$ cat src/rtl/mem_arb_pkg.sv
// Shared definitions for the instruction/data memory port arbiter: FSM state
// encoding, default region bases, starvation limit and counter widths.
package mem_arb_pkg;

  typedef enum logic [1:0] {
    ST_IDLE   = 2'd0,
    ST_ACCESS = 2'd1,
    ST_RESP   = 2'd2
  } arb_state_e;

  localparam logic [31:0] DEF_TEXT_BASE = 32'h0040_0000;
  localparam logic [31:0] DEF_DATA_BASE = 32'h1001_0000;

  // Consecutive arbitration losses after which a pending fetch is forced through.
  localparam int unsigned           LOSS_W       = 2;
  localparam logic [LOSS_W-1:0]     STARVE_LIMIT = 2'd2;

  // Wait-state counter width (WAIT_STATES is limited to 0..15).
  localparam int unsigned WAIT_W = 4;

endpackage

$ cat src/rtl/mem_addr_xlate.sv
// Byte address -> RAM word index translation with alignment and range check.
//   addr_i        : byte address of the winning requester
//   base_i        : byte base of that requester's region
//   word_idx_c_o  : (addr_i - base_i) >> 2, truncated to the RAM address width
//   err_c_o       : misaligned, or word index outside the RAM (incl. wrap below base)
module mem_addr_xlate #(
  parameter  int unsigned MEMORY_DEPTH = 1024,
  localparam int unsigned AW           = $clog2(MEMORY_DEPTH)
) (
  input  logic [31:0]   addr_i,
  input  logic [31:0]   base_i,
  output logic [AW-1:0] word_idx_c_o,
  output logic          err_c_o
);

  logic [31:0] offset;
  logic [31:0] word_idx;

  // Unsigned subtract: an address below base wraps to a huge index and fails the range check.
  assign offset       = addr_i - base_i;
  assign word_idx     = offset >> 2;
  assign word_idx_c_o = AW'(word_idx);
  assign err_c_o      = (addr_i[1:0] != 2'b00) || (word_idx >= 32'(MEMORY_DEPTH));

endmodule

$ cat src/rtl/memory_port_arbiter.sv
// Arbitrates instruction fetches and data loads/stores onto one single-port RAM.
// One transfer at a time: IDLE (arbitrate + latch) -> ACCESS (WAIT_STATES+1
// cycles) -> RESP (one-cycle ack). Data has priority unless fetch has lost
// STARVE_LIMIT consecutive arbitrations.
//   clk, reset             : clock, asynchronous active-high reset
//   if_req/if_addr         : fetch request (level) and byte address
//   if_rdata/if_ack        : fetched word and one-cycle completion pulse
//   d_req/d_we/d_addr/d_wdata : data request, store flag, byte address, store data
//   d_rdata/d_ack          : load data and one-cycle completion pulse
//   err                    : with an ack, the access was misaligned or out of range
//   mem_addr/mem_we/mem_wdata/mem_rdata : RAM word port (read is combinational)
//   busy                   : transfer in progress
module memory_port_arbiter
  import mem_arb_pkg::*;
#(
  parameter int unsigned MEMORY_DEPTH = 1024,
  parameter int unsigned WAIT_STATES  = 1,
  parameter logic [31:0] TEXT_BASE    = DEF_TEXT_BASE,
  parameter logic [31:0] DATA_BASE    = DEF_DATA_BASE
) (
  input  logic                            clk,
  input  logic                            reset,
  input  logic                            if_req,
  input  logic [31:0]                     if_addr,
  output logic [31:0]                     if_rdata,
  output logic                            if_ack,
  input  logic                            d_req,
  input  logic                            d_we,
  input  logic [31:0]                     d_addr,
  input  logic [31:0]                     d_wdata,
  output logic [31:0]                     d_rdata,
  output logic                            d_ack,
  output logic                            err,
  output logic [$clog2(MEMORY_DEPTH)-1:0] mem_addr,
  output logic                            mem_we,
  output logic [31:0]                     mem_wdata,
  input  logic [31:0]                     mem_rdata,
  output logic                            busy
);

  localparam int unsigned AW = $clog2(MEMORY_DEPTH);

  arb_state_e        state_q, state_d;
  logic [WAIT_W-1:0] cnt_q, cnt_d;
  logic [LOSS_W-1:0] loss_q, loss_d;
  logic              fetch_q, fetch_d;
  logic              we_q, we_d;
  logic              acc_err_q, acc_err_d;
  logic [AW-1:0]     addr_q, addr_d;
  logic [31:0]       wdata_q, wdata_d;
  logic              mem_we_q, mem_we_d;
  logic              busy_q, busy_d;
  logic              if_ack_q, if_ack_d;
  logic              d_ack_q, d_ack_d;
  logic              err_q, err_d;
  logic [31:0]       if_rdata_q, if_rdata_d;
  logic [31:0]       d_rdata_q, d_rdata_d;

  logic              fetch_wins_c;
  logic [31:0]       win_addr_c;
  logic [31:0]       win_base_c;
  logic [AW-1:0]     x_idx_c;
  logic              x_err_c;
  logic [31:0]       resp_data_c;

  // Data has priority unless fetch has been starved.
  assign fetch_wins_c = if_req && (!d_req || (loss_q >= STARVE_LIMIT));
  assign win_addr_c   = fetch_wins_c ? if_addr : d_addr;
  assign win_base_c   = fetch_wins_c ? TEXT_BASE : DATA_BASE;
  assign resp_data_c  = acc_err_q ? 32'h0 : mem_rdata;

  mem_addr_xlate #(
    .MEMORY_DEPTH(MEMORY_DEPTH)
  ) u_xlate (
    .addr_i       (win_addr_c),
    .base_i       (win_base_c),
    .word_idx_c_o (x_idx_c),
    .err_c_o      (x_err_c)
  );

  // Next-state and registered-output logic.
  always_comb begin
    state_d    = state_q;
    cnt_d      = cnt_q;
    loss_d     = loss_q;
    fetch_d    = fetch_q;
    we_d       = we_q;
    acc_err_d  = acc_err_q;
    addr_d     = addr_q;
    wdata_d    = wdata_q;
    mem_we_d   = 1'b0;
    busy_d     = 1'b0;
    if_ack_d   = 1'b0;
    d_ack_d    = 1'b0;
    err_d      = 1'b0;
    if_rdata_d = 32'h0;
    d_rdata_d  = 32'h0;

    case (state_q)
      ST_IDLE: begin
        if (if_req || d_req) begin
          state_d   = ST_ACCESS;
          fetch_d   = fetch_wins_c;
          we_d      = !fetch_wins_c && d_we;
          acc_err_d = x_err_c;
          addr_d    = x_idx_c;
          wdata_d   = d_wdata;
          cnt_d     = WAIT_W'(WAIT_STATES);
          // Losses count only while fetch keeps asking; any fetch grant clears them.
          if (fetch_wins_c) begin
            loss_d = '0;
          end else if (if_req) begin
            loss_d = (loss_q < STARVE_LIMIT) ? loss_q + LOSS_W'(1) : loss_q;
          end else begin
            loss_d = '0;
          end
        end
      end
      ST_ACCESS: begin
        if (cnt_q == '0) begin
          state_d = ST_RESP;
          err_d   = acc_err_q;
          if (fetch_q) begin
            if_ack_d   = 1'b1;
            if_rdata_d = resp_data_c;
          end else begin
            d_ack_d   = 1'b1;
            d_rdata_d = resp_data_c;
          end
        end else begin
          cnt_d = cnt_q - WAIT_W'(1);
        end
      end
      ST_RESP: begin
        state_d = ST_IDLE;
      end
      default: begin
        state_d = ST_IDLE;
      end
    endcase

    // Write strobe lines up with the last ACCESS cycle of a valid store.
    mem_we_d = (state_d == ST_ACCESS) && (cnt_d == '0) && we_d && !acc_err_d;
    busy_d   = (state_d != ST_IDLE);
  end

  // State and output registers.
  always_ff @(posedge clk or posedge reset) begin
    if (reset) begin
      state_q    <= ST_IDLE;
      cnt_q      <= '0;
      loss_q     <= '0;
      fetch_q    <= 1'b0;
      we_q       <= 1'b0;
      acc_err_q  <= 1'b0;
      addr_q     <= '0;
      wdata_q    <= 32'h0;
      mem_we_q   <= 1'b0;
      busy_q     <= 1'b0;
      if_ack_q   <= 1'b0;
      d_ack_q    <= 1'b0;
      err_q      <= 1'b0;
      if_rdata_q <= 32'h0;
      d_rdata_q  <= 32'h0;
    end else begin
      state_q    <= state_d;
      cnt_q      <= cnt_d;
      loss_q     <= loss_d;
      fetch_q    <= fetch_d;
      we_q       <= we_d;
      acc_err_q  <= acc_err_d;
      addr_q     <= addr_d;
      wdata_q    <= wdata_d;
      mem_we_q   <= mem_we_d;
      busy_q     <= busy_d;
      if_ack_q   <= if_ack_d;
      d_ack_q    <= d_ack_d;
      err_q      <= err_d;
      if_rdata_q <= if_rdata_d;
      d_rdata_q  <= d_rdata_d;
    end
  end

  assign if_rdata  = if_rdata_q;
  assign if_ack    = if_ack_q;
  assign d_rdata   = d_rdata_q;
  assign d_ack     = d_ack_q;
  assign err       = err_q;
  assign mem_addr  = addr_q;
  assign mem_we    = mem_we_q;
  assign mem_wdata = wdata_q;
  assign busy      = busy_q;

endmodule

$ cat config.mk
export PLATFORM = asap7
export DESIGN_NAME = memory_port_arbiter
export DESIGN_NICKNAME = d
export VERILOG_FILES = /design/src/rtl/mem_arb_pkg.sv /design/src/rtl/mem_addr_xlate.sv /design/src/rtl/memory_port_arbiter.sv
export SDC_FILE = /design/constraint.sdc
export NUM_CORES = 1
export LEC_CHECK = 0
export BUFFER_PORTS_ARGS = -buffer_cell BUFx2_ASAP7_75t_R
export CORE_MARGIN = 1
export CORE_UTILIZATION = 34
export CORNER = TC
export DETAILED_ROUTE_END_ITERATION = 6
export GPL_ROUTABILITY_DRIVEN = 0
export SLEW_MARGIN = 40
export SYNTH_ARGS = -nofsm -noshare
export SYNTH_HDL_FRONTEND = slang
export SYNTH_SLANG_ARGS = --single-unit
$ cat constraint.sdc
# times in ps, capacitances in fF
create_clock -name clk -period 348 [get_ports clk]
set_input_delay 52.2 -clock clk [delete_from_list [all_inputs] [get_ports clk]]
set_output_delay 52.2 -clock clk [all_outputs]
set_load 5 [all_outputs]
==> qor.yml, run 1 <==
peakVddDrop_v: 0.00450
synth_seq_cells: 122
synth_common_cells: "128 x INVx1, 122 x DFFASRHQNx1, 68 x AND3x1"
cts_setup_buffers: 0
yosys-top-cells-area: "DFFASRHQNx1 60%, AND3x1 7.7%, INVx1 7.3%, OA21x2 6.5%, AO21x1 6.5%"
nNetsFinal: 1098
dr.pass1.iters: 2
critical_path_arrival_ps: 354
slew_violations: 0
clock-sinks: 122
async_flop_share_pct: 100
syn_avg_cell_area_um2: 0.148
area_growth_syn_to_layout_pct: 47.6
drc: 0
final.period_utilization_pct: 84.1
grt_overflow: 0
power.share.switching_pct: 39.4
power_density_nw_per_um2: 14400
die-height_um: 17.0
grt_usage_pct: 7.65
worst_slew_pin_slew_ps: 157
synth-main-ff-cell: "DFFASRHQNx1"
cap_violations: 0
switching_power_w: 0.000642
status: "complete, no violations"
synth_compound_area_share_pct: 14.9
clock_skew_ps: 5.32
fmax_ghz: 3.42
period_needed_ps: 293
grt_pass1_wl_um: 2830
hold_path.class: "in2reg"
leakage_nw: 79.9
crit_top_cell: "AND3x1"
rows: 55
setup_violations: 0
max-slew-margin-rel_pct: 50.8
clk_pin_slew_ps: 16
cts_root_buf: "BUFx4"
slowest_stage: "DFFASRHQNx1"
grt_max_degree: 73
htreeDepth: 4
cts_buffer_depth: 2
synth_top_area_cell: "DFFASRHQNx1"
synthSimpleGateAreaFrac_pct: 14.2
die_area_um2: 290
yosysSeqAreaShare_pct: 60.2
cp.buffers_inverters: 1
fin_tns_setup_ps: 0
startpoint_type: "flop"
dp_hpwl_um: 1380
p_int_w: 0.000988
synth-xor-area-share_pct: 0.209
cts_tree: "done"
seq_area_um2: 46.2
crit_fanout: 22
m4_length_um: 279
pwr-share-seq_pct: 29.6
m2Wirelength_um: 682
wl_per_cell_um: 1.70
io_buffers: 243
layout-drive-gt1-share_pct: 45.5
via_per_inst: 5.61
grt_pass1_vias: 5815
io_pins: 244
synth_top_area_share_pct: 60.2
via_count: 6109
n_antenna_cell: 0
p_clk_share_pct: 26.5
n_fill_cell: 1199
clk_latency_ps: 83
cts_hold_buf: 66
start_util_pct: 34.6
netlist_area_um2: 76.9
dieWidth_um: 17.0
post_cts_resized: 0
endpoint_kind: "flop"
rsz0062_at_grt: "no"
wl_m3_um: 794
coreArea_um2: 222
path_delay_family: "simple AND/OR/NAND/NOR gates"
ys.warnings.count: 1
p_comb_share_pct: 44.0
hold_violations: 0
multiInputGateArea_um2: 22.5
yosysUniqueCellTypes: 29
cts_made_buffers: 17
postRouteAntennaNets: 0
finalWorstSetupSlack_ps: 55.3
drtIter0Drc: 188
synth_cells: 519
path_cells: "AND3x1 -> NAND2x1 -> NOR2x1 -> AND2x2 -> BUFx6f -> AND3x1"
worstSetupPathType: "reg2reg"
synth_fa_ha_area_share_pct: 0
place_ws_ps: 60.6
critPathRequiredTime_ps: 410
routed_wl_um: 1850
synth_comb_area_leader: "compound AO/OA/AOI/OAI gates"
yosys.cell_count.top_type: "INVx1"
critical-path-max-stage-delay_ps: 77
==> worst reg2reg max path, stage by stage, from the launching register on <==
cell,delay [ps]
DFFASRHQNx1,77
AND3x1,42
NAND2x1,20
NOR2x1,22
AND2x2,43
BUFx6f,36
AND3x1,33
==> per-stage QoR <==
stage | power (W) | std cells | hold slack, ps | area (um^2) | util (%)
floorplan | 0.00104 | 640 | 54.5 | 82.2 | -
global placement | 0.00119 | 974 | 70.4 | 102 | 45.9
detailed placement | 0.00119 | 974 | 71.0 | 102 | 45.9
CTS | 0.00164 | 1072 | 1.11 | 112 | 50.5
global route | 0.00169 | 1088 | 0.0771 | 113 | 51.1
finish | 0.00163 | 1088 | 3.21 | 113 | 51.1
==> cells in the final DEF, fill, tap and decap left out, drive strengths merged, types with 2 or more instances in the layout <==
| master | n |
|---|---|
| INV | 139 |
| AO21 | 57 |
| OR2 | 4 |
| DFFASRHQN | 122 |
| OAI21 | 2 |
| AND4 | 2 |
| OR3 | 2 |
| NOR2 | 4 |
| OR4 | 14 |
| TIEHI | 122 |
| CKINVDC | 3 |
| AO32 | 2 |
| OR5 | 3 |
| NAND2 | 6 |
| AND2 | 17 |
| OA21 | 49 |
| AND3 | 68 |
| OA211 | 2 |
| BUF | 354 |
==> power groups by stage <==
stage | Combinational (W) | Sequential [W] | Clock, W
floorplan | 0.000554 | 0.000485 | 0
global placement | 0.000703 | 0.000488 | 0
detailed placement | 0.000704 | 0.000488 | 0
CTS | 0.000718 | 0.000482 | 0.000437
global route | 0.000750 | 0.000486 | 0.000451
finish | 0.000717 | 0.000482 | 0.000432
==> state kept, by name, indices dropped and copies added (netlist names) <==
signal and flops:
d_rdata 32, if_rdata 32, mem_wdata 32, mem_addr 10
cnt_q 4, loss_q 2, state_q 2, acc_err_q 1
busy 1, d_ack 1, err 1, fetch_q 1
if_ack 1, mem_we 1, we_q 1
==> worst paths after layout <==
check | end | depth (start not counted) | slack (ps) | startpoint
max reg2reg | if_rdata[27] | 6 | 55 | cnt_q[0]
min reg2reg | cnt_q[3] | 1 | 70 | cnt_q[3]
max in group asynchronous | d_ack | 5 | 212 | reset
min | if_rdata[14] | 3 | 3 | mem_rdata[14]
max | if_rdata[27] | 6 | 55 | cnt_q[0]
min in group asynchronous | mem_wdata[16] | 4 | 15 | reset
==> cell families after synthesis <==
group           Yosys count
compound gates          117
xor+xnor                  1
buf+inv                 158
flops                   122
other cells               1
simple gates            120
==> area by class of cell <==
cell class                      instances  area share [%]
Inverter                              128            4.96
Tap cell                              110            2.83
Timing Repair Buffer                  336            21.9
Tie cell                              122            4.70
Clock inverter                         14            1.76
Multi-Input combinational cell        238            19.9
Clock buffer                           18            3.15
Sequential cell                       122            40.8
==> routing by layer <==
layer	global-route usage [%]	share of wire [%]
M7	0	0
M6	0	0
M5	2.30	4.9
M4	5.60	15
M3	13.3	43
M2	17.1	37
(Power assumes the default switching activity.)
==> inputs of run 2 (changes only) <==
Settings changed: ABC_AREA set to 1.
Clock period 348 ps to 250 ps, I/O delays scaled along.
==> run 2 against run 1 <==
  * The flow now finishes with violations (negative setup slack)
  * Synthesized area is 6.3% higher
  * Register-to-register slack worse by 90 ps
  * Flip-flop and latch count is the same
  * Sequential share of layout area shrank 4.0 points
  * Total power increased by 46%
  * Core utilization rose by 1.9 points
  * Non-clock buffer count up 85
  * Fmax up 2.8%
  * Cell area rose by 11%
  * First-iteration DRC count down 41%
  * Clock-buffer cell count increased by 1
  * Critical path type unchanged
  * Critical endpoint is now mem_we
==> qor.yml, run 2 <==
status: "finished with violations"
violations: "negative setup slack"
dieWidth_um: 17.5
m2Wirelength_um: 738
cts_buffer_depth: 2
utilization_pct: 52.9
worst_slew_pin_slew_ps: 153
seq_area_um2: 46.2
cts_made_buffers: 17
routed_wl_um: 1990
worstSetupPathType: "reg2reg"
start_util_pct: 34.4
via_count: 6780
synth_fa_ha_area_share_pct: 0
power_density_nw_per_um2: 19000
endpoint_kind: "flop"
layout-drive-gt1-share_pct: 42.9
clock-sinks: 122
clk_latency_ps: 83
netlist_area_um2: 81.7
finalPower_w: 0.00238
leakage_nw: 89.8
r2r-end: "mem_we"
critPathRequiredTime_ps: 313
crit_top_cell: "NAND2x1"
synth-main-ff-cell: "DFFASRHQNx1"
die_area_um2: 306
drtIter0Drc: 111
max-slew-margin-rel_pct: 52.1
cap_violations: 0
wl_per_cell_um: 1.61
wl_m3_um: 876
dr.pass1.iters: 3
final.period_utilization_pct: 114
yosysSeqAreaShare_pct: 56.6
n_fill_cell: 1269
grt_pass1_vias: 6437
slew_violations: 0
peakVddDrop_v: 0.00703
synthSimpleGateAreaFrac_pct: 20.8
grt_usage_pct: 8.03
postRouteAntennaNets: 0
hold_violations: 0
dp_hpwl_um: 1500
fmax_ghz: 3.51
startpoint_type: "flop"
nNetsFinal: 1244
synth_top_area_cell: "DFFASRHQNx1"
yosysUniqueCellTypes: 28
cp.buffers_inverters: 2
place_area_um2: 110
clock_skew_ps: 4.48
period_needed_ps: 285
cts_root_buf: "BUFx4"
setup_violations: 2
cts_tree: "done"
path_delay_family: "flip-flops"
grt_pass1_wl_um: 3140
io_pins: 244
synth_top_area_share_pct: 56.6
yosys-top-cells-area: "DFFASRHQNx1 57%, INVx1 7.8%, AND3x1 7.7%, AO21x1 6.1%, NOR2x1 6.0%"
n_antenna_cell: 0
clk_pin_slew_ps: 16
synth_seq_cells: 122
syn_avg_cell_area_um2: 0.141
hold_end: "if_rdata[4]"
mostFrequentLayoutCells: "384 x BUFx2, 142 x INVx1, 122 x DFFASRHQNx1, 122 x TIEHIx1, 72 x AND3x1"
slowest_stage: "DFFASRHQNx1"
fin_area_um2: 126
grt_max_degree: 123
topRoutingLayerUsed: "M5"
timing.rr.start: "loss_q[1]"
path_cells: "NAND2x2 -> BUFx6f -> AOI21x1 -> NAND2x1 -> XOR2x2 -> NAND2x1 -> NOR3x1 -> NAND2x1 -> BUFx3 -> AOI21x1"
final_common_cell: "BUFx2"
rsz0062_at_grt: "yes"
coreArea_um2: 238
synth_common_cells: "145 x INVx1, 122 x DFFASRHQNx1, 72 x AND3x1"
die-height_um: 17.5
synth_comb_area_leader: "simple AND/OR/NAND/NOR gates"
hp-start: "mem_rdata[4]"
io_buffers: 243
via_per_inst: 5.48
area_growth_syn_to_layout_pct: 54.0
synth_cells: 578
hold_path.class: "in2reg"
reg2reg_slack_ps: -35
synth_compound_area_share_pct: 11.6
critical_path_arrival_ps: 347
multiInputGateArea_um2: 26.8
fin_hold_ws_ps: 4.84
m4_length_um: 249
crit_fanout: 5
hold_depth: 4
drc: 0
yosys.cell_count.top_type: "INVx1"
rows: 57
critical-path-max-stage-delay_ps: 77
grt_overflow: 0
finalWorstSetupSlack_ps: -34.9
async_flop_share_pct: 100
rr_worst_depth: 10
synth-xor-area-share_pct: 0.393
ys.warnings.count: 1
place_ws_ps: -35.8
htreeDepth: 4
## run 2: per-layer routing
layer  vias to the layer above  track usage (%)
M1                        2696                -
M7                           -                0
M2                        3504             18.0
M5                           0             3.27
M6                           0                0
M3                         436             14.7
M4                         144             3.99
## run 2: cell families after synthesis
kind of cell,Yosys count
compound gates,96
other cells,1
simple gates,182
flops,122
buf+inv,175
xor+xnor,2
## run 2: worst max path at each step
stage	to	start	cells past startpoint
after CTS	mem_we	loss_q[1]	10
after global routing	mem_we	loss_q[1]	11
after floorplan	acc_err_q	loss_q[1]	11
final	mem_we	loss_q[1]	10
after global placement	mem_we	loss_q[1]	10
after detailed placement	mem_we	loss_q[1]	10
## run 2: worst min-delay path, cell delays in order
cell,delay (ps)
BUFx2,15
BUFx2,17
BUFx2,18
AND3x1,16
## run 2: repair_timing
item                       in CTS  in global routing
hold buffers                  140                  1
hold endpoints to repair      157                  2
resized for setup               2                  4
pin swaps                       1                  6
setup endpoints to repair      33                 40
setup buffers                   0                  2
## run 2: cell type report
type	instances	share of cell area [%]
clock buffer	19	3.00
clock inverter	13	1.39
inverter	147	5.18
multi-input combinational	280	21.3
sequential	122	36.8
tap	114	2.64
tie	122	4.24
timing repair buffer	421	25.5
## run 2: metrics by stage
step	cells	setup TNS, ps
floorplan	699	-59.3
global placement	1063	-238
detailed placement	1063	-283
global route	1238	-98.2
CTS	1235	-74.0
finish	1238	-69.3
## run 2: report_power, final
part | switching [W] | internal (W)
Combinational | 0.000621 | 0.000457
Sequential | 0.0000753 | 0.000606
Clock | 0.000281 | 0.000344
Total | 0.000977 | 0.00141
==> inputs of run 3 (changes only) <==
Settings changed: SKIP_LAST_GASP set to 1.
==> run 3 against run 2 <==
  * The run still ends with negative setup slack unresolved
  * Largest cell class unchanged
  * Clock power is essentially flat
  * Sequential share of layout area is essentially flat
  * Fmax is essentially flat
==> qor.yml, run 3 (synthesis gave the netlist of run 2 again) <==
drtIter0Drc: 119
slew_violations: 0
io_buffers: 243
status: "finished with violations"
hold_violations: 0
path_delay_family: "flip-flops"
grt_pass1_wl_um: 3140
grt_pass1_vias: 6437
cp.buffers_inverters: 2
clock_skew_ps: 4.75
cts_buffer_depth: 2
utilization_pct: 52.9
fmax_ghz: 3.51
endpoint_kind: "flop"
grt_usage_pct: 8.03
clock-sinks: 122
dieWidth_um: 17.5
timing.rr.start: "loss_q[1]"
via_per_inst: 5.48
p_comb_share_pct: 45.2
cap_violations: 0
fin_tns_setup_ps: -69.1
dp_hpwl_um: 1500
hold_depth: 4
period_needed_ps: 285
critical-path-max-stage-delay_ps: 76
postRouteAntennaNets: 0
n_antenna_cell: 0
slowest_stage: "DFFASRHQNx1"
startpoint_type: "flop"
rows: 57
clk_pin_slew_ps: 16
wl_per_cell_um: 1.61
coreArea_um2: 238
r2r-end: "mem_we"
max-slew-margin-rel_pct: 50.8
power_density_nw_per_um2: 19000
worst_slew_pin_slew_ps: 157
switching_power_w: 0.000977
finalWorstSetupSlack_ps: -34.7
layout.cells.non_filler: 1238
final.period_utilization_pct: 114
rsz0062_at_grt: "yes"
mostFrequentLayoutCells: "384 x BUFx2, 142 x INVx1, 122 x DFFASRHQNx1, 122 x TIEHIx1, 72 x AND3x1"
cts_made_buffers: 17
critical_path_arrival_ps: 347
peakVddDrop_v: 0.00703
power.share.switching_pct: 41.0
p_int_w: 0.00141
crit_start: "loss_q[1]"
final_common_cell: "BUFx2"
die-height_um: 17.5
cts_root_buf: "BUFx4"
dp_cells: 1063
area_growth_syn_to_layout_pct: 53.9
die_area_um2: 306
nNetsFinal: 1244
violations: "negative setup slack"
worstSetupPathType: "reg2reg"
via_count: 6780
n_fill_cell: 1270
cp.depth: 10
cts_tree: "done"
io_pins: 244
pwr-share-seq_pct: 28.6
path_cells: "NAND2x2 -> BUFx6f -> AOI21x1 -> NAND2x1 -> XOR2x2 -> NAND2x1 -> NOR3x1 -> NAND2x1 -> BUFx3 -> AOI21x1"
start_util_pct: 34.4
drc: 0
dr.pass1.iters: 3
rr_worst_depth: 10
grt_overflow: 0
setup_violations: 2
routed_wl_um: 1990
leakage_nw: 89.7
critPathRequiredTime_ps: 313
reg2reg_slack_ps: -35
crit_top_cell: "NAND2x1"
htreeDepth: 4
crit_fanout: 5
hp-start: "mem_rdata[4]"
hold_end: "if_rdata[4]"
p_clk_share_pct: 26.2
clk_latency_ps: 83
grt_max_degree: 123
hold_path.class: "in2reg"
layout-drive-gt1-share_pct: 42.9
## run 3: power groups by stage
stage / Combinational (W) / Clock, W / Sequential [W]
CTS: 0.00107 / 0.000632 / 0.000681
finish: 0.00108 / 0.000626 / 0.000681
floorplan: 0.000740 / 0 / 0.000686
global route: 0.00113 / 0.000652 / 0.000687
global placement: 0.00103 / 0 / 0.000689
detailed placement: 0.00103 / 0 / 0.000690
## run 3: worst max path at each step
stage / to / slack [ps]
5_1_grt: mem_we / -48
2_1_floorplan: acc_err_q / -28
3_3_place_gp: mem_we / -31
3_5_place_dp: mem_we / -36
4_1_cts: mem_we / -37
6_report: mem_we / -35
## run 3: timing repair
action                                  4_1_cts  5_1_grt
endpoints found under the setup margin       33       40
hold endpoints to repair                    157        2
hold buffers                                140        1
cloned                                        0        0
setup buffers                                 0        2
pin swaps                                     1        2
gates resized for setup                       2        2
## run 3: routing by layer
metal / wire [um] / vias up / global-route usage [%]
M1: - / 2696 / -
M2: 736 / 3489 / 18.0
M3: 873 / 451 / 14.7
M4: 255 / 144 / 3.99
M5: 129 / 0 / 3.27
M6: 0 / 0 / 0
M7: 0 / - / 0
## run 3: through the flow
stage	hold WS, ps	power [W]	setup slack (ps)	area (um^2)
floorplan	40.5	0.00143	-28.4	87.1
global placement	59.4	0.00172	-31.1	110
detailed placement	59.5	0.00172	-35.8	110
CTS	0.914	0.00239	-37.0	125
global route	0.103	0.00247	-48.3	126
finish	4.87	0.00238	-34.7	126
## run 3: layout make-up
type / count / area [um^2] / share of cell area (%)
Sequential cell: 122 / 46.2 / 36.8
Timing Repair Buffer: 421 / 32.0 / 25.4
Multi-Input combinational cell: 280 / 26.8 / 21.3
Inverter: 147 / 6.52 / 5.18
Tie cell: 122 / 5.34 / 4.24
Clock buffer: 19 / 3.78 / 3.00
Tap cell: 114 / 3.32 / 2.64
Clock inverter: 13 / 1.75 / 1.39
## run 3: worst reg2reg max path, delay by kind of cell, from the launching register on
family / cells / stage delay [ps]
buffers and inverters: 2 / 45
DFF: 1 / 76
AOI/OAI and AO/OA: 2 / 32
and+or+nand+nor: 5 / 75
xor gates and xnor gates: 1 / 36
